`config.mk`:
```
export PLATFORM = asap7
export DESIGN_NAME = alu_seq
export DESIGN_NICKNAME = d
export VERILOG_FILES = /design/src/rtl/alu_pkg.sv /design/src/rtl/alu_core.sv /design/src/rtl/alu_seq.sv
export SDC_FILE = /design/constraint.sdc
export NUM_CORES = 1
export LEC_CHECK = 0
export BUFFER_PORTS_ARGS = -buffer_cell BUFx3_ASAP7_75t_R
export CORE_ASPECT_RATIO = 2
export CORE_MARGIN = 0.5
export CORE_UTILIZATION = 25
export CORNER = BC
export DETAILED_ROUTE_END_ITERATION = 16
export MAX_ROUTING_LAYER = M5
export PLACE_DENSITY = 0.42
export SLEW_MARGIN = 20
export SYNTH_ARGS = -nofsm -noshare
export SYNTH_HDL_FRONTEND = slang
export SYNTH_SLANG_ARGS = --single-unit
```
`constraint.sdc`:
```
# times in ps, capacitances in fF
create_clock -name clk -period 510 [get_ports clk]
set_clock_uncertainty 20 [all_clocks]
set_input_delay 127.5 -clock clk [delete_from_list [all_inputs] [get_ports clk]]
set_output_delay 127.5 -clock clk [all_outputs]
set_load 0.5 [all_outputs]
```
`src/rtl/alu_pkg.sv`:
```
// Shared types for the sequential ALU: opcode encoding, status flags and FSM state.
package alu_pkg;

  typedef enum logic [2:0] {
    ALU_ADD = 3'b000,
    ALU_SUB = 3'b001,
    ALU_AND = 3'b010,
    ALU_OR  = 3'b011,
    ALU_XOR = 3'b100,
    ALU_NOT = 3'b101,
    ALU_SHR = 3'b110,
    ALU_SHL = 3'b111
  } op_e;

  typedef struct packed {
    logic carry;
    logic zero;
    logic negative;
    logic overflow;
  } flags_t;

  typedef enum logic {
    ST_IDLE  = 1'b0,
    ST_SHIFT = 1'b1
  } state_e;

endpackage

```
`src/rtl/alu_core.sv`:
```
// Combinational arithmetic/logic slice; shift opcodes produce zero here.
module alu_core
  import alu_pkg::*;
#(
  parameter int unsigned WIDTH = 8
) (
  input  logic [WIDTH-1:0] a_i,
  input  logic [WIDTH-1:0] b_i,
  input  op_e              op_i,
  output logic [WIDTH-1:0] res_o,
  output logic             carry_o,
  output logic             overflow_o
);

  logic             sub;
  logic [WIDTH-1:0] b_eff;
  logic [WIDTH:0]   sum;

  always_comb begin
    sub        = (op_i == ALU_SUB);
    b_eff      = sub ? ~b_i : b_i;
    sum        = {1'b0, a_i} + {1'b0, b_eff} + {{WIDTH{1'b0}}, sub};
    res_o      = '0;
    carry_o    = 1'b0;
    overflow_o = 1'b0;
    case (op_i)
      ALU_ADD, ALU_SUB: begin
        res_o      = sum[WIDTH-1:0];
        // SUB reports borrow, i.e. the inverted adder carry-out
        carry_o    = sum[WIDTH] ^ sub;
        overflow_o = (a_i[WIDTH-1] == b_eff[WIDTH-1]) && (sum[WIDTH-1] != a_i[WIDTH-1]);
      end
      ALU_AND: res_o = a_i & b_i;
      ALU_OR:  res_o = a_i | b_i;
      ALU_XOR: res_o = a_i ^ b_i;
      ALU_NOT: res_o = ~a_i;
      default: res_o = '0;
    endcase
  end

endmodule

```
`src/rtl/alu_seq.sv`:
```
// Handshaked ALU: single-cycle arithmetic/logic ops, iterative one-bit-per-cycle
// shifts, and a registered result/flag stage behind a valid/ready port.
module alu_seq
  import alu_pkg::*;
#(
  parameter int unsigned WIDTH = 8
) (
  input  logic             clk,
  input  logic             rst_n,
  input  logic             in_valid,
  output logic             in_ready,
  input  logic [WIDTH-1:0] a,
  input  logic [WIDTH-1:0] b,
  input  logic [2:0]       op,
  output logic             out_valid,
  input  logic             out_ready,
  output logic [WIDTH-1:0] result,
  output logic             carry,
  output logic             zero,
  output logic             negative,
  output logic             overflow
);

  localparam int unsigned      CW      = $clog2(WIDTH + 1);
  localparam logic [WIDTH-1:0] WIDTH_B = WIDTH'(WIDTH);
  localparam logic [CW-1:0]    WIDTH_C = CW'(WIDTH);

  state_e           state_q, state_d;
  logic [WIDTH-1:0] sh_q, sh_d;
  logic [CW-1:0]    cnt_q, cnt_d;
  logic             dir_q, dir_d;
  logic             ov_q, ov_d;
  logic [WIDTH-1:0] res_q, res_d;
  flags_t           flags_q, flags_d;

  op_e              op_s;
  logic             accept, is_shift, shl;
  logic [CW-1:0]    k;
  logic [WIDTH-1:0] core_res, sh1, sh_next;
  logic             core_c, core_v, out1, sh_out;
  logic             wr, wr_c, wr_v;
  logic [WIDTH-1:0] wr_res;

  alu_core #(.WIDTH(WIDTH)) u_core (
    .a_i        (a),
    .b_i        (b),
    .op_i       (op_s),
    .res_o      (core_res),
    .carry_o    (core_c),
    .overflow_o (core_v)
  );

  assign in_ready = (state_q == ST_IDLE) && (!ov_q || out_ready);
  assign out_valid = ov_q;
  assign result    = res_q;
  assign carry     = flags_q.carry;
  assign zero      = flags_q.zero;
  assign negative  = flags_q.negative;
  assign overflow  = flags_q.overflow;

  always_comb begin
    op_s     = op_e'(op);
    accept   = in_valid && in_ready;
    is_shift = (op_s == ALU_SHR) || (op_s == ALU_SHL);
    shl      = (op_s == ALU_SHL);
    k        = (b >= WIDTH_B) ? WIDTH_C : b[CW-1:0];
    sh1      = shl ? (a << 1) : (a >> 1);
    out1     = shl ? a[WIDTH-1] : a[0];
    sh_next  = dir_q ? (sh_q << 1) : (sh_q >> 1);
    sh_out   = dir_q ? sh_q[WIDTH-1] : sh_q[0];

    state_d = state_q;
    sh_d    = sh_q;
    cnt_d   = cnt_q;
    dir_d   = dir_q;
    wr      = 1'b0;
    wr_res  = '0;
    wr_c    = 1'b0;
    wr_v    = 1'b0;

    case (state_q)
      ST_IDLE: begin
        if (accept) begin
          if (!is_shift) begin
            wr     = 1'b1;
            wr_res = core_res;
            wr_c   = core_c;
            wr_v   = core_v;
          end else if (k == '0) begin
            wr     = 1'b1;
            wr_res = a;
          end else if (k == CW'(1)) begin
            wr     = 1'b1;
            wr_res = sh1;
            wr_c   = out1;
          end else begin
            // First bit moves on the accept edge so a k-bit shift completes k cycles later
            sh_d    = sh1;
            cnt_d   = k - CW'(1);
            dir_d   = shl;
            state_d = ST_SHIFT;
          end
        end
      end
      ST_SHIFT: begin
        sh_d  = sh_next;
        cnt_d = cnt_q - CW'(1);
        if (cnt_q == CW'(1)) begin
          wr      = 1'b1;
          wr_res  = sh_next;
          wr_c    = sh_out;
          state_d = ST_IDLE;
        end
      end
      default: state_d = ST_IDLE;
    endcase

    ov_d    = ov_q;
    res_d   = res_q;
    flags_d = flags_q;
    if (wr) begin
      ov_d             = 1'b1;
      res_d            = wr_res;
      flags_d.carry    = wr_c;
      flags_d.zero     = (wr_res == '0);
      flags_d.negative = wr_res[WIDTH-1];
      flags_d.overflow = wr_v;
    end else if (ov_q && out_ready) begin
      ov_d = 1'b0;
    end
  end

  always_ff @(posedge clk or negedge rst_n) begin
    if (!rst_n) begin
      state_q <= ST_IDLE;
      sh_q    <= '0;
      cnt_q   <= '0;
      dir_q   <= 1'b0;
      ov_q    <= 1'b0;
      res_q   <= '0;
      flags_q <= '0;
    end else begin
      state_q <= state_d;
      sh_q    <= sh_d;
      cnt_q   <= cnt_d;
      dir_q   <= dir_d;
      ov_q    <= ov_d;
      res_q   <= res_d;
      flags_q <= flags_d;
    end
  end

endmodule

```
==> impl_metrics.env, run 1 <==
export IMPL_die_h_um=21.2
export IMPL_pin_count=37
export IMPL_htreeDepth=1
export IMPL_m2_usage=0.139
export IMPL_instances_no_fill=623
export IMPL_dp_hpwl_um=1150
export IMPL_cp_arrival_ps=431
export IMPL_cts_buffers_inserted=3
export IMPL_setup_violations=0
export IMPL_rsz0062_at_grt="no"
export IMPL_n_fill_cell=971
export IMPL_grt_max_degree=30
export IMPL_synth_seq_cells=26
export IMPL_synth_top_cell_area_share=0.193
export IMPL_synthArstFlopShare=1.00
export IMPL_max_slew_margin=0.654
export IMPL_drt_iter0_markers=136
export IMPL_cts_sinks=26
export IMPL_fmax_mhz=2370
export IMPL_dieWidth_um=11.1
export IMPL_num_vias=4264
export IMPL_cts_root_buf="BUFx4"
export IMPL_yosysTopAreaCell="DFFASRHQNx1"
export IMPL_postCtsSetupBuffers=0
export IMPL_ys_seq_area_frac=0.193
export IMPL_r2r_start="state_q"
export IMPL_power_density_nw_per_um2=9520
export IMPL_track_usage=0.0968
export IMPL_netlist_area_um2=51.0
export IMPL_vias_per_cell=6.84
export IMPL_synth_cells=447
export IMPL_io_buffers=36
export IMPL_cp_required_ps=520
export IMPL_fin_nets=500
export IMPL_use_m4=0.00481
export IMPL_fin_crit_sh=0.827
export IMPL_num_rows=74
export IMPL_synthTopCellsByArea="DFFASRHQNx1, AO21x1, NAND2x1, OA211x2, BUFx2"
export IMPL_detail_route_antenna_nets=0
export IMPL_grt_ovfl_total=0
export IMPL_start_util=0.254
export IMPL_hold_depth=1
export IMPL_max_vdd_ir_drop_uv=2460
export IMPL_p_leak_nw=31.2
export IMPL_fin_crit_ps=422
export IMPL_coreArea_um2=201
export IMPL_cp_end_kind="flop"
export IMPL_cp_start_kind="input port"
export IMPL_ys_types=42
export IMPL_wl_um=1440
export IMPL_first_pass_iters=4
export IMPL_status="finished, final reports clean"
export IMPL_critical_path_class="input port to flop"
export IMPL_grt_pass1_wl_um=2190
export IMPL_clockBufferDepth=2
export IMPL_yosysWarnings=1
export IMPL_path_max_fanout=22
export IMPL_die_area_um2=235
export IMPL_grt_pass1_vias=3872
export IMPL_syn_to_final_growth_pct=11.9
export IMPL_slew_violations=0
export IMPL_cap_violations=0
export IMPL_clock_latency_ps=42
export IMPL_drc=0
export IMPL_clk_pin_slew_worst_paths_ps=21
export IMPL_avgRoutedWirePerCell_um=2.32
export IMPL_cts_tree="done"
export IMPL_multi_input_area_um2=35.6
export IMPL_hold_buffers=0
export IMPL_synthFlopType="DFFASRHQNx1"
export IMPL_tightest_slew_ps=111
export IMPL_syn_area_per_cell_um2=0.114
export IMPL_report_final_hold_viol_count=0
export IMPL_r2r_end="zero"
export IMPL_min_to="result[3]"
export IMPL_cts_resized=0
export IMPL_place_gp_congestion=0.549
export IMPL_use_m3=0.187
export IMPL_drive_gt1_frac=0.312
export IMPL_worstHoldStart="result[3]"
export IMPL_tns_ps=0
export IMPL_rrSetupSlack_ps=185
export IMPL_regArea_um2=9.86
export IMPL_busiest_layer="M3"
export IMPL_antennaDiodeCount=0
export IMPL_hp_class="flop to flop"
export IMPL_placedCellCount=619
export IMPL_r2r_cells=7
## synthesized netlist by cell type (all sizes together) (2+ instances only)
cell type and number:
AO22 7, AO32 7, OAI21 11, OR3 26
AO21 45, OR5 4, OR4 16, NAND3 2
AO221 5, AO31 3, OA21 20, AND3 19
AO211 3, AOI221 2, BUF 43, AND4 18
NAND2 35, XOR2 7, NOR2 16, AND5 4
AOI21 7, XNOR2 9, DFFASRHQN 26, OR2 12
AOI22 4, INV 45, OA211 22, OA31 2
AND2 19
## stage by stage
step / total power [mW] / hold WS (ps) / worst slack (ps) / utilization / instance area, um2
2_1_floorplan: 0.438 / 16.9 / 53.5 / - / 52.1
3_3_place_gp: 0.498 / 18.3 / 49.1 / 0.282 / 56.6
3_5_place_dp: 0.498 / 18.7 / 46.7 / 0.282 / 56.6
4_1_cts: 0.546 / 19.0 / 92.5 / 0.284 / 57.1
5_1_grt: 0.564 / 20.5 / 85.8 / 0.284 / 57.1
6_report: 0.543 / 18.5 / 88.4 / 0.284 / 57.1
## layout by cell type (no fill, tap or decap), drive strengths merged
| master | n |
|---|---|
| AND2 | 19 |
| AND3 | 19 |
| AND4 | 18 |
| AND5 | 4 |
| AO21 | 45 |
| AO211 | 3 |
| AO22 | 7 |
| AO221 | 5 |
| AO31 | 3 |
| AO32 | 7 |
| AO33 | 1 |
| AOI21 | 7 |
| AOI211 | 1 |
| AOI22 | 4 |
| AOI221 | 2 |
| BUF | 46 |
| DFFASRHQN | 26 |
| FA | 1 |
| INV | 45 |
| NAND2 | 35 |
| NAND3 | 2 |
| NOR2 | 16 |
| NOR3 | 1 |
| OA21 | 20 |
| OA211 | 22 |
| OA221 | 1 |
| OA222 | 1 |
| OA31 | 2 |
| OA33 | 1 |
| OAI21 | 11 |
| OR2 | 12 |
| OR3 | 26 |
| OR4 | 16 |
| OR5 | 4 |
| TIEHI | 26 |
| XNOR2 | 9 |
| XOR2 | 7 |
## kinds of logic after synthesis
| kind of cell | Yosys count | synth area share |
|---|---|---|
| adders and majority gates | 1 | 0.00400 |
| AOI/OAI and AO/OA | 143 | 0.330 |
| and+or+nand+nor | 172 | 0.314 |
| DFF | 26 | 0.193 |
| xor gates and xnor gates | 16 | 0.0506 |
| buffers and inverters | 88 | 0.107 |
| other | 1 | 0.000858 |
## cell type report
cell class,instances,share of cell area
Multi-Input combinational cell,332,0.624
Sequential cell,26,0.173
Tap cell,148,0.0756
Timing Repair Buffer,42,0.0644
Inverter,45,0.0345
Tie cell,26,0.0199
Clock buffer,4,0.00843
## where the power goes
part	internal, mW	leakage [nW]	switching, mW
Combinational	0.170	27.9	0.150
Sequential	0.132	3.00	0.0436
Clock	0.0231	0.381	0.0250
## worst max path at each step
stage                     start  endpoint  cells after the start
after global routing      op[0]      zero                     13
final                     op[0]      zero                     13
after global placement    op[0]      zero                     13
after CTS                 op[0]      zero                     13
after floorplan           op[2]      zero                     15
after detailed placement  op[0]      zero                     13
## metal layers
metal,part of all wire,wire length [um]
M7,0,0
M3,0.61,881
M6,0,0
M5,0.024,35
M2,0.33,469
M4,0.040,57
## worst max-delay path, stage by stage
cell and delay, ps:
BUFx3 22, INVx1 27, OA31x2 30, INVx1 12
FAx1 25, XOR2x2 33, XNOR2x2 24, AO32x1 23
AOI22x1 11, OA21x2 22, OA211x2 20, AND5x1 29
AO32x1 18
## sequential cells by signal, summed over array words and instances, names as in the netlist
name       count
carry          1
state_q        1
zero           1
result         8
dir_q          1
cnt_q          4
sh_q           8
out_valid      1
overflow       1
(Power assumes the default switching activity.)
==> inputs of run 2 (changes only) <==
clock period = 390 ps   (was 510 ps; I/O delays follow)
==> impl_metrics.env, run 2 (synthesis gave the netlist of run 1 again) <==
export IMPL_clock_latency_ps=42
export IMPL_num_vias=4339
export IMPL_cp_end_kind="flop"
export IMPL_drive_gt1_frac=0.349
export IMPL_layout_common_cells="BUFx3, INVx1, AO21x1"
export IMPL_syn_to_final_growth_pct=16.7
export IMPL_cts_resized=0
export IMPL_dp_hpwl_um=1200
export IMPL_setup_slack_ps=32.4
export IMPL_route_m4_wl_um=37
export IMPL_max_slew_margin=0.650
export IMPL_pre_cts_ws_ps=-9.23
export IMPL_postCtsSetupBuffers=0
export IMPL_num_rows=74
export IMPL_max_vdd_ir_drop_uv=3430
export IMPL_antennaDiodeCount=0
export IMPL_fin_crit_ps=358
export IMPL_fmax_mhz=2800
export IMPL_slew_violations=0
export IMPL_p_leak_nw=33.5
export IMPL_clk_pin_slew_worst_paths_ps=20
export IMPL_cts_tree="done"
export IMPL_hp_class="flop to flop"
export IMPL_layout_commonest_cell="BUFx3"
export IMPL_fin_crit_sh=0.917
export IMPL_dieWidth_um=11.1
export IMPL_detail_route_antenna_nets=0
export IMPL_grt_pass1_wl_um=2230
export IMPL_cts_buffers_inserted=3
export IMPL_coreArea_um2=201
export IMPL_report_final_hold_viol_count=0
export IMPL_pin_count=37
export IMPL_htreeDepth=1
export IMPL_cts_sinks=26
export IMPL_status="finished, final reports clean"
export IMPL_critical_path_class="input port to flop"
export IMPL_wl_um=1450
export IMPL_rsz0062_at_grt="no"
export IMPL_avgRoutedWirePerCell_um=2.23
export IMPL_cp_start_kind="input port"
export IMPL_grt_ovfl_total=0
export IMPL_cp_required_ps=399
export IMPL_track_usage=0.0982
export IMPL_clockBufferDepth=2
export IMPL_fin_nets=527
export IMPL_place_gp_congestion=0.587
export IMPL_n_fill_cell=1053
export IMPL_first_pass_iters=4
export IMPL_drc=0
export IMPL_path_max_fanout=7
export IMPL_m3WireLength_um=906
export IMPL_cts_root_buf="BUFx4"
export IMPL_place_area_um2=59.0
export IMPL_wl_m2_um=470
export IMPL_hold_buffers=0
export IMPL_die_area_um2=235
export IMPL_finalInstanceArea_um2=59.5
export IMPL_hold_worst_slack_ps=18.0
export IMPL_tightest_slew_ps=112
export IMPL_vias_per_cell=6.68
export IMPL_power_density_nw_per_um2=12200
export IMPL_start_util=0.254
export IMPL_setup_violations=0
export IMPL_final_core_util=0.296
export IMPL_cap_violations=0
export IMPL_cp_arrival_ps=366
export IMPL_grt_pass1_vias=4102
export IMPL_drt_iter0_markers=141
export IMPL_die_h_um=21.2
export IMPL_rrSetupSlack_ps=99
export IMPL_grt_max_degree=49
export IMPL_io_buffers=36
-- run 2: cell types whose count changed in the layout (fill, tap and decap cells not counted), sizes merged --
| cell | delta |
|---|---|
| BUF | +27 |
-- run 2: where the power goes --
| group | leakage, nW | switching (mW) | internal, mW |
|---|---|---|---|
| sequential | 3.00 | 0.0510 | 0.172 |
| combinational | 30.1 | 0.204 | 0.238 |
| clock | 0.381 | 0.0318 | 0.0301 |
| total | 33.5 | 0.287 | 0.440 |
-- run 2: area by class of cell --
| type | count | area, um2 | share of cell area |
|---|---|---|---|
| multi-input cells | 332 | 35.6 | 0.599 |
| flip-flops and latches | 26 | 9.86 | 0.166 |
| repair buffers | 69 | 6.09 | 0.102 |
| well taps | 148 | 4.32 | 0.0726 |
| inverters | 45 | 1.97 | 0.0331 |
| tie cells | 26 | 1.14 | 0.0191 |
| clock buffers | 4 | 0.481 | 0.00809 |
-- run 2: final timing paths --
kind                            from   endpoint  cells past startpoint
max in group asynchronous      rst_n   cnt_q[0]                      1
min                        result[3]  result[3]                      1
max                            op[1]       zero                     13
min in group asynchronous      rst_n  result[5]                      1
max reg2reg                  state_q       zero                      8
min reg2reg                result[3]  result[3]                      1
-- run 2: stage by stage --
step                      TNS [ps]  std cells  power [mW]
after global routing             0        650       0.757
after CTS                        0        650       0.731
after global placement       -7.77        646       0.669
after floorplan              -20.4        472       0.573
final                            0        650       0.727
after detailed placement     -10.3        646       0.670
-- run 2: critical path: stages --
cell and delay, ps:
BUFx3 10, OR2x2 21, OA31x2 25, INVx1 12, FAx1 24, XOR2x2 30
XNOR2x2 24, AO32x1 24, AOI22x1 11, OA21x2 21, OA211x2 20, AND5x1 27
AO32x1 18
-- run 2: layer usage --
metal,vias to the layer above,share of wire,GRT usage
M7,-,0,-
M1,1696,-,-
M2,2478,0.32,0.135
M6,0,0,-
M4,24,0.026,0.00567
M5,0,0.023,0.0196
M3,141,0.63,0.195
==> inputs of run 3 (changes only) <==
RECOVER_POWER = 50   (was default)
SKIP_LAST_GASP = 1   (was default)
SLEW_MARGIN = 5   (was 20)
==> impl_metrics.env, run 3 (synthesis gave the netlist of run 1 again) <==
export IMPL_cts_buffers_inserted=3
export IMPL_tightest_slew_ps=110
export IMPL_cap_violations=0
export IMPL_combPwrFrac=0.605
export IMPL_detail_route_antenna_nets=0
export IMPL_track_usage=0.0982
export IMPL_crit_chain="BUFx3 -> OR2x2 -> OA31x2 -> INVx1 -> FAx1 -> XOR2x2 -> XNOR2x2 -> AO32x1 -> AOI22x1 -> OA21x2 -> OA211x2 -> AND5x1 -> AO32x1"
export IMPL_fin_nets=527
export IMPL_grt_max_degree=49
export IMPL_cp_arrival_ps=366
export IMPL_cts_sinks=26
export IMPL_dp_hpwl_um=1200
export IMPL_rsz0062_at_grt="no"
export IMPL_cts_root_buf="BUFx4"
export IMPL_path_common_cell="AO32x1"
export IMPL_cp_required_ps=399
export IMPL_cp_end_kind="flop"
export IMPL_fmax_mhz=2800
export IMPL_num_rows=74
export IMPL_clk_pin_slew_worst_paths_ps=20
export IMPL_r2r_start="state_q"
export IMPL_dieWidth_um=11.1
export IMPL_slew_violations=0
export IMPL_syn_to_final_growth_pct=16.4
export IMPL_worstHoldStart="result[3]"
export IMPL_min_to="result[3]"
export IMPL_placedCellCount=646
export IMPL_clockBufferDepth=2
export IMPL_max_slew_margin=0.657
export IMPL_critical_path_class="input port to flop"
export IMPL_fin_crit_ps=357
export IMPL_avgRoutedWirePerCell_um=2.23
export IMPL_grt_pass1_wl_um=2230
export IMPL_layout_common_cells="BUFx3, INVx1, AO21x1"
export IMPL_num_vias=4352
export IMPL_grt_pass1_vias=4102
export IMPL_clock_power_share=0.086
export IMPL_coreArea_um2=201
export IMPL_htreeDepth=1
export IMPL_max_vdd_ir_drop_uv=3320
export IMPL_crit_family="compound AO/OA/AOI/OAI gates"
export IMPL_rrSetupSlack_ps=100
export IMPL_pin_count=37
export IMPL_hold_buffers=0
export IMPL_vias_per_cell=6.70
export IMPL_drt_iter0_markers=133
export IMPL_hp_class="flop to flop"
export IMPL_clock_latency_ps=42
export IMPL_hold_depth=1
export IMPL_drc=0
export IMPL_r2r_end="zero"
export IMPL_first_pass_iters=4
export IMPL_tns_ps=0
export IMPL_p_leak_nw=33.3
export IMPL_setup_violations=0
export IMPL_internal_power_mw=0.435
export IMPL_layout_commonest_cell="BUFx3"
export IMPL_path_max_fanout=7
export IMPL_power_density_nw_per_um2=12200
export IMPL_place_gp_congestion=0.587
export IMPL_switching_share=0.397
export IMPL_switching_power_mw=0.286
export IMPL_cts_resized=0
export IMPL_status="finished, final reports clean"
export IMPL_die_area_um2=235
export IMPL_antennaDiodeCount=0
export IMPL_report_final_hold_viol_count=0
export IMPL_drive_gt1_frac=0.349
export IMPL_cp_start_kind="input port"
export IMPL_instances_no_fill=650
export IMPL_cts_tree="done"
export IMPL_worst_path_buf_inv=2
export IMPL_pre_cts_ws_ps=-9.23
export IMPL_total_power_mw=0.721
export IMPL_r2r_cells=8
export IMPL_fin_crit_sh=0.917
export IMPL_wl_um=1450
export IMPL_grt_ovfl_total=0
export IMPL_setup_slack_ps=32.5
export IMPL_slowest_delay_ps=30
export IMPL_postCtsSetupBuffers=0
export IMPL_start_util=0.254
export IMPL_io_buffers=36
export IMPL_die_h_um=21.2
export IMPL_seq_power_share=0.309
export IMPL_crit_slowest_cell="XOR2x2"
-- run 3: cell count changes in the layout (fill, tap and decap cells not counted) --
cell | before | now
BUFx2 | 0 | 8
BUFx3 | 68 | 60
-- run 3: power by group through the flow --
stage	clock, mW	combinational [mW]	sequential [mW]
after floorplan	0	0.365	0.208
after global placement	0	0.443	0.227
after detailed placement	0	0.445	0.225
after CTS	0.0638	0.444	0.223
after global routing	0.0666	0.458	0.227
final	0.0619	0.436	0.223
-- run 3: cell type report --
type                            count  area [um2]
Tap cell                          148        4.32
Multi-Input combinational cell    332        35.6
Clock buffer                        4       0.481
Sequential cell                    26        9.86
Timing Repair Buffer               69        5.98
Inverter                           45        1.97
Tie cell                           26        1.14
Fill cell                        1057         141
-- run 3: worst max-delay path by stage --
stage	from	end	slack [ps]	cells past startpoint
2_1_floorplan	op[2]	zero	-20	15
3_3_place_gp	op[1]	zero	-8	13
3_5_place_dp	op[1]	zero	-9	13
4_1_cts	op[1]	zero	35	13
5_1_grt	op[1]	zero	28	13
6_report	op[1]	zero	33	13
-- run 3: per-layer routing --
metal | up-vias | wire [um] | GRT usage
M6 | 0 | 0 | -
M1 | 1696 | - | -
M4 | 24 | 44 | 0.00567
M7 | - | 0 | -
M5 | 0 | 33 | 0.0196
M2 | 2460 | 466 | 0.135
M3 | 172 | 906 | 0.195
-- run 3: per-stage QoR --
stage / hold slack, ps / utilization / cell area (um2)
4_1_cts: 18.5 / 0.296 / 59.5
2_1_floorplan: 16.9 / - / 52.4
3_5_place_dp: 18.3 / 0.294 / 59.0
5_1_grt: 19.7 / 0.296 / 59.4
6_report: 18.0 / 0.296 / 59.4
3_3_place_gp: 17.9 / 0.294 / 59.0
-- run 3: worst reg2reg max path: stages (launching register included) --
cell         delay (ps)
DFFASRHQNx1          60
OA21x2               25
AND2x2               29
NAND2x1              33
OR3x1                17
AND4x1               23
AND3x1               23
AND5x1               31
AO32x1               18
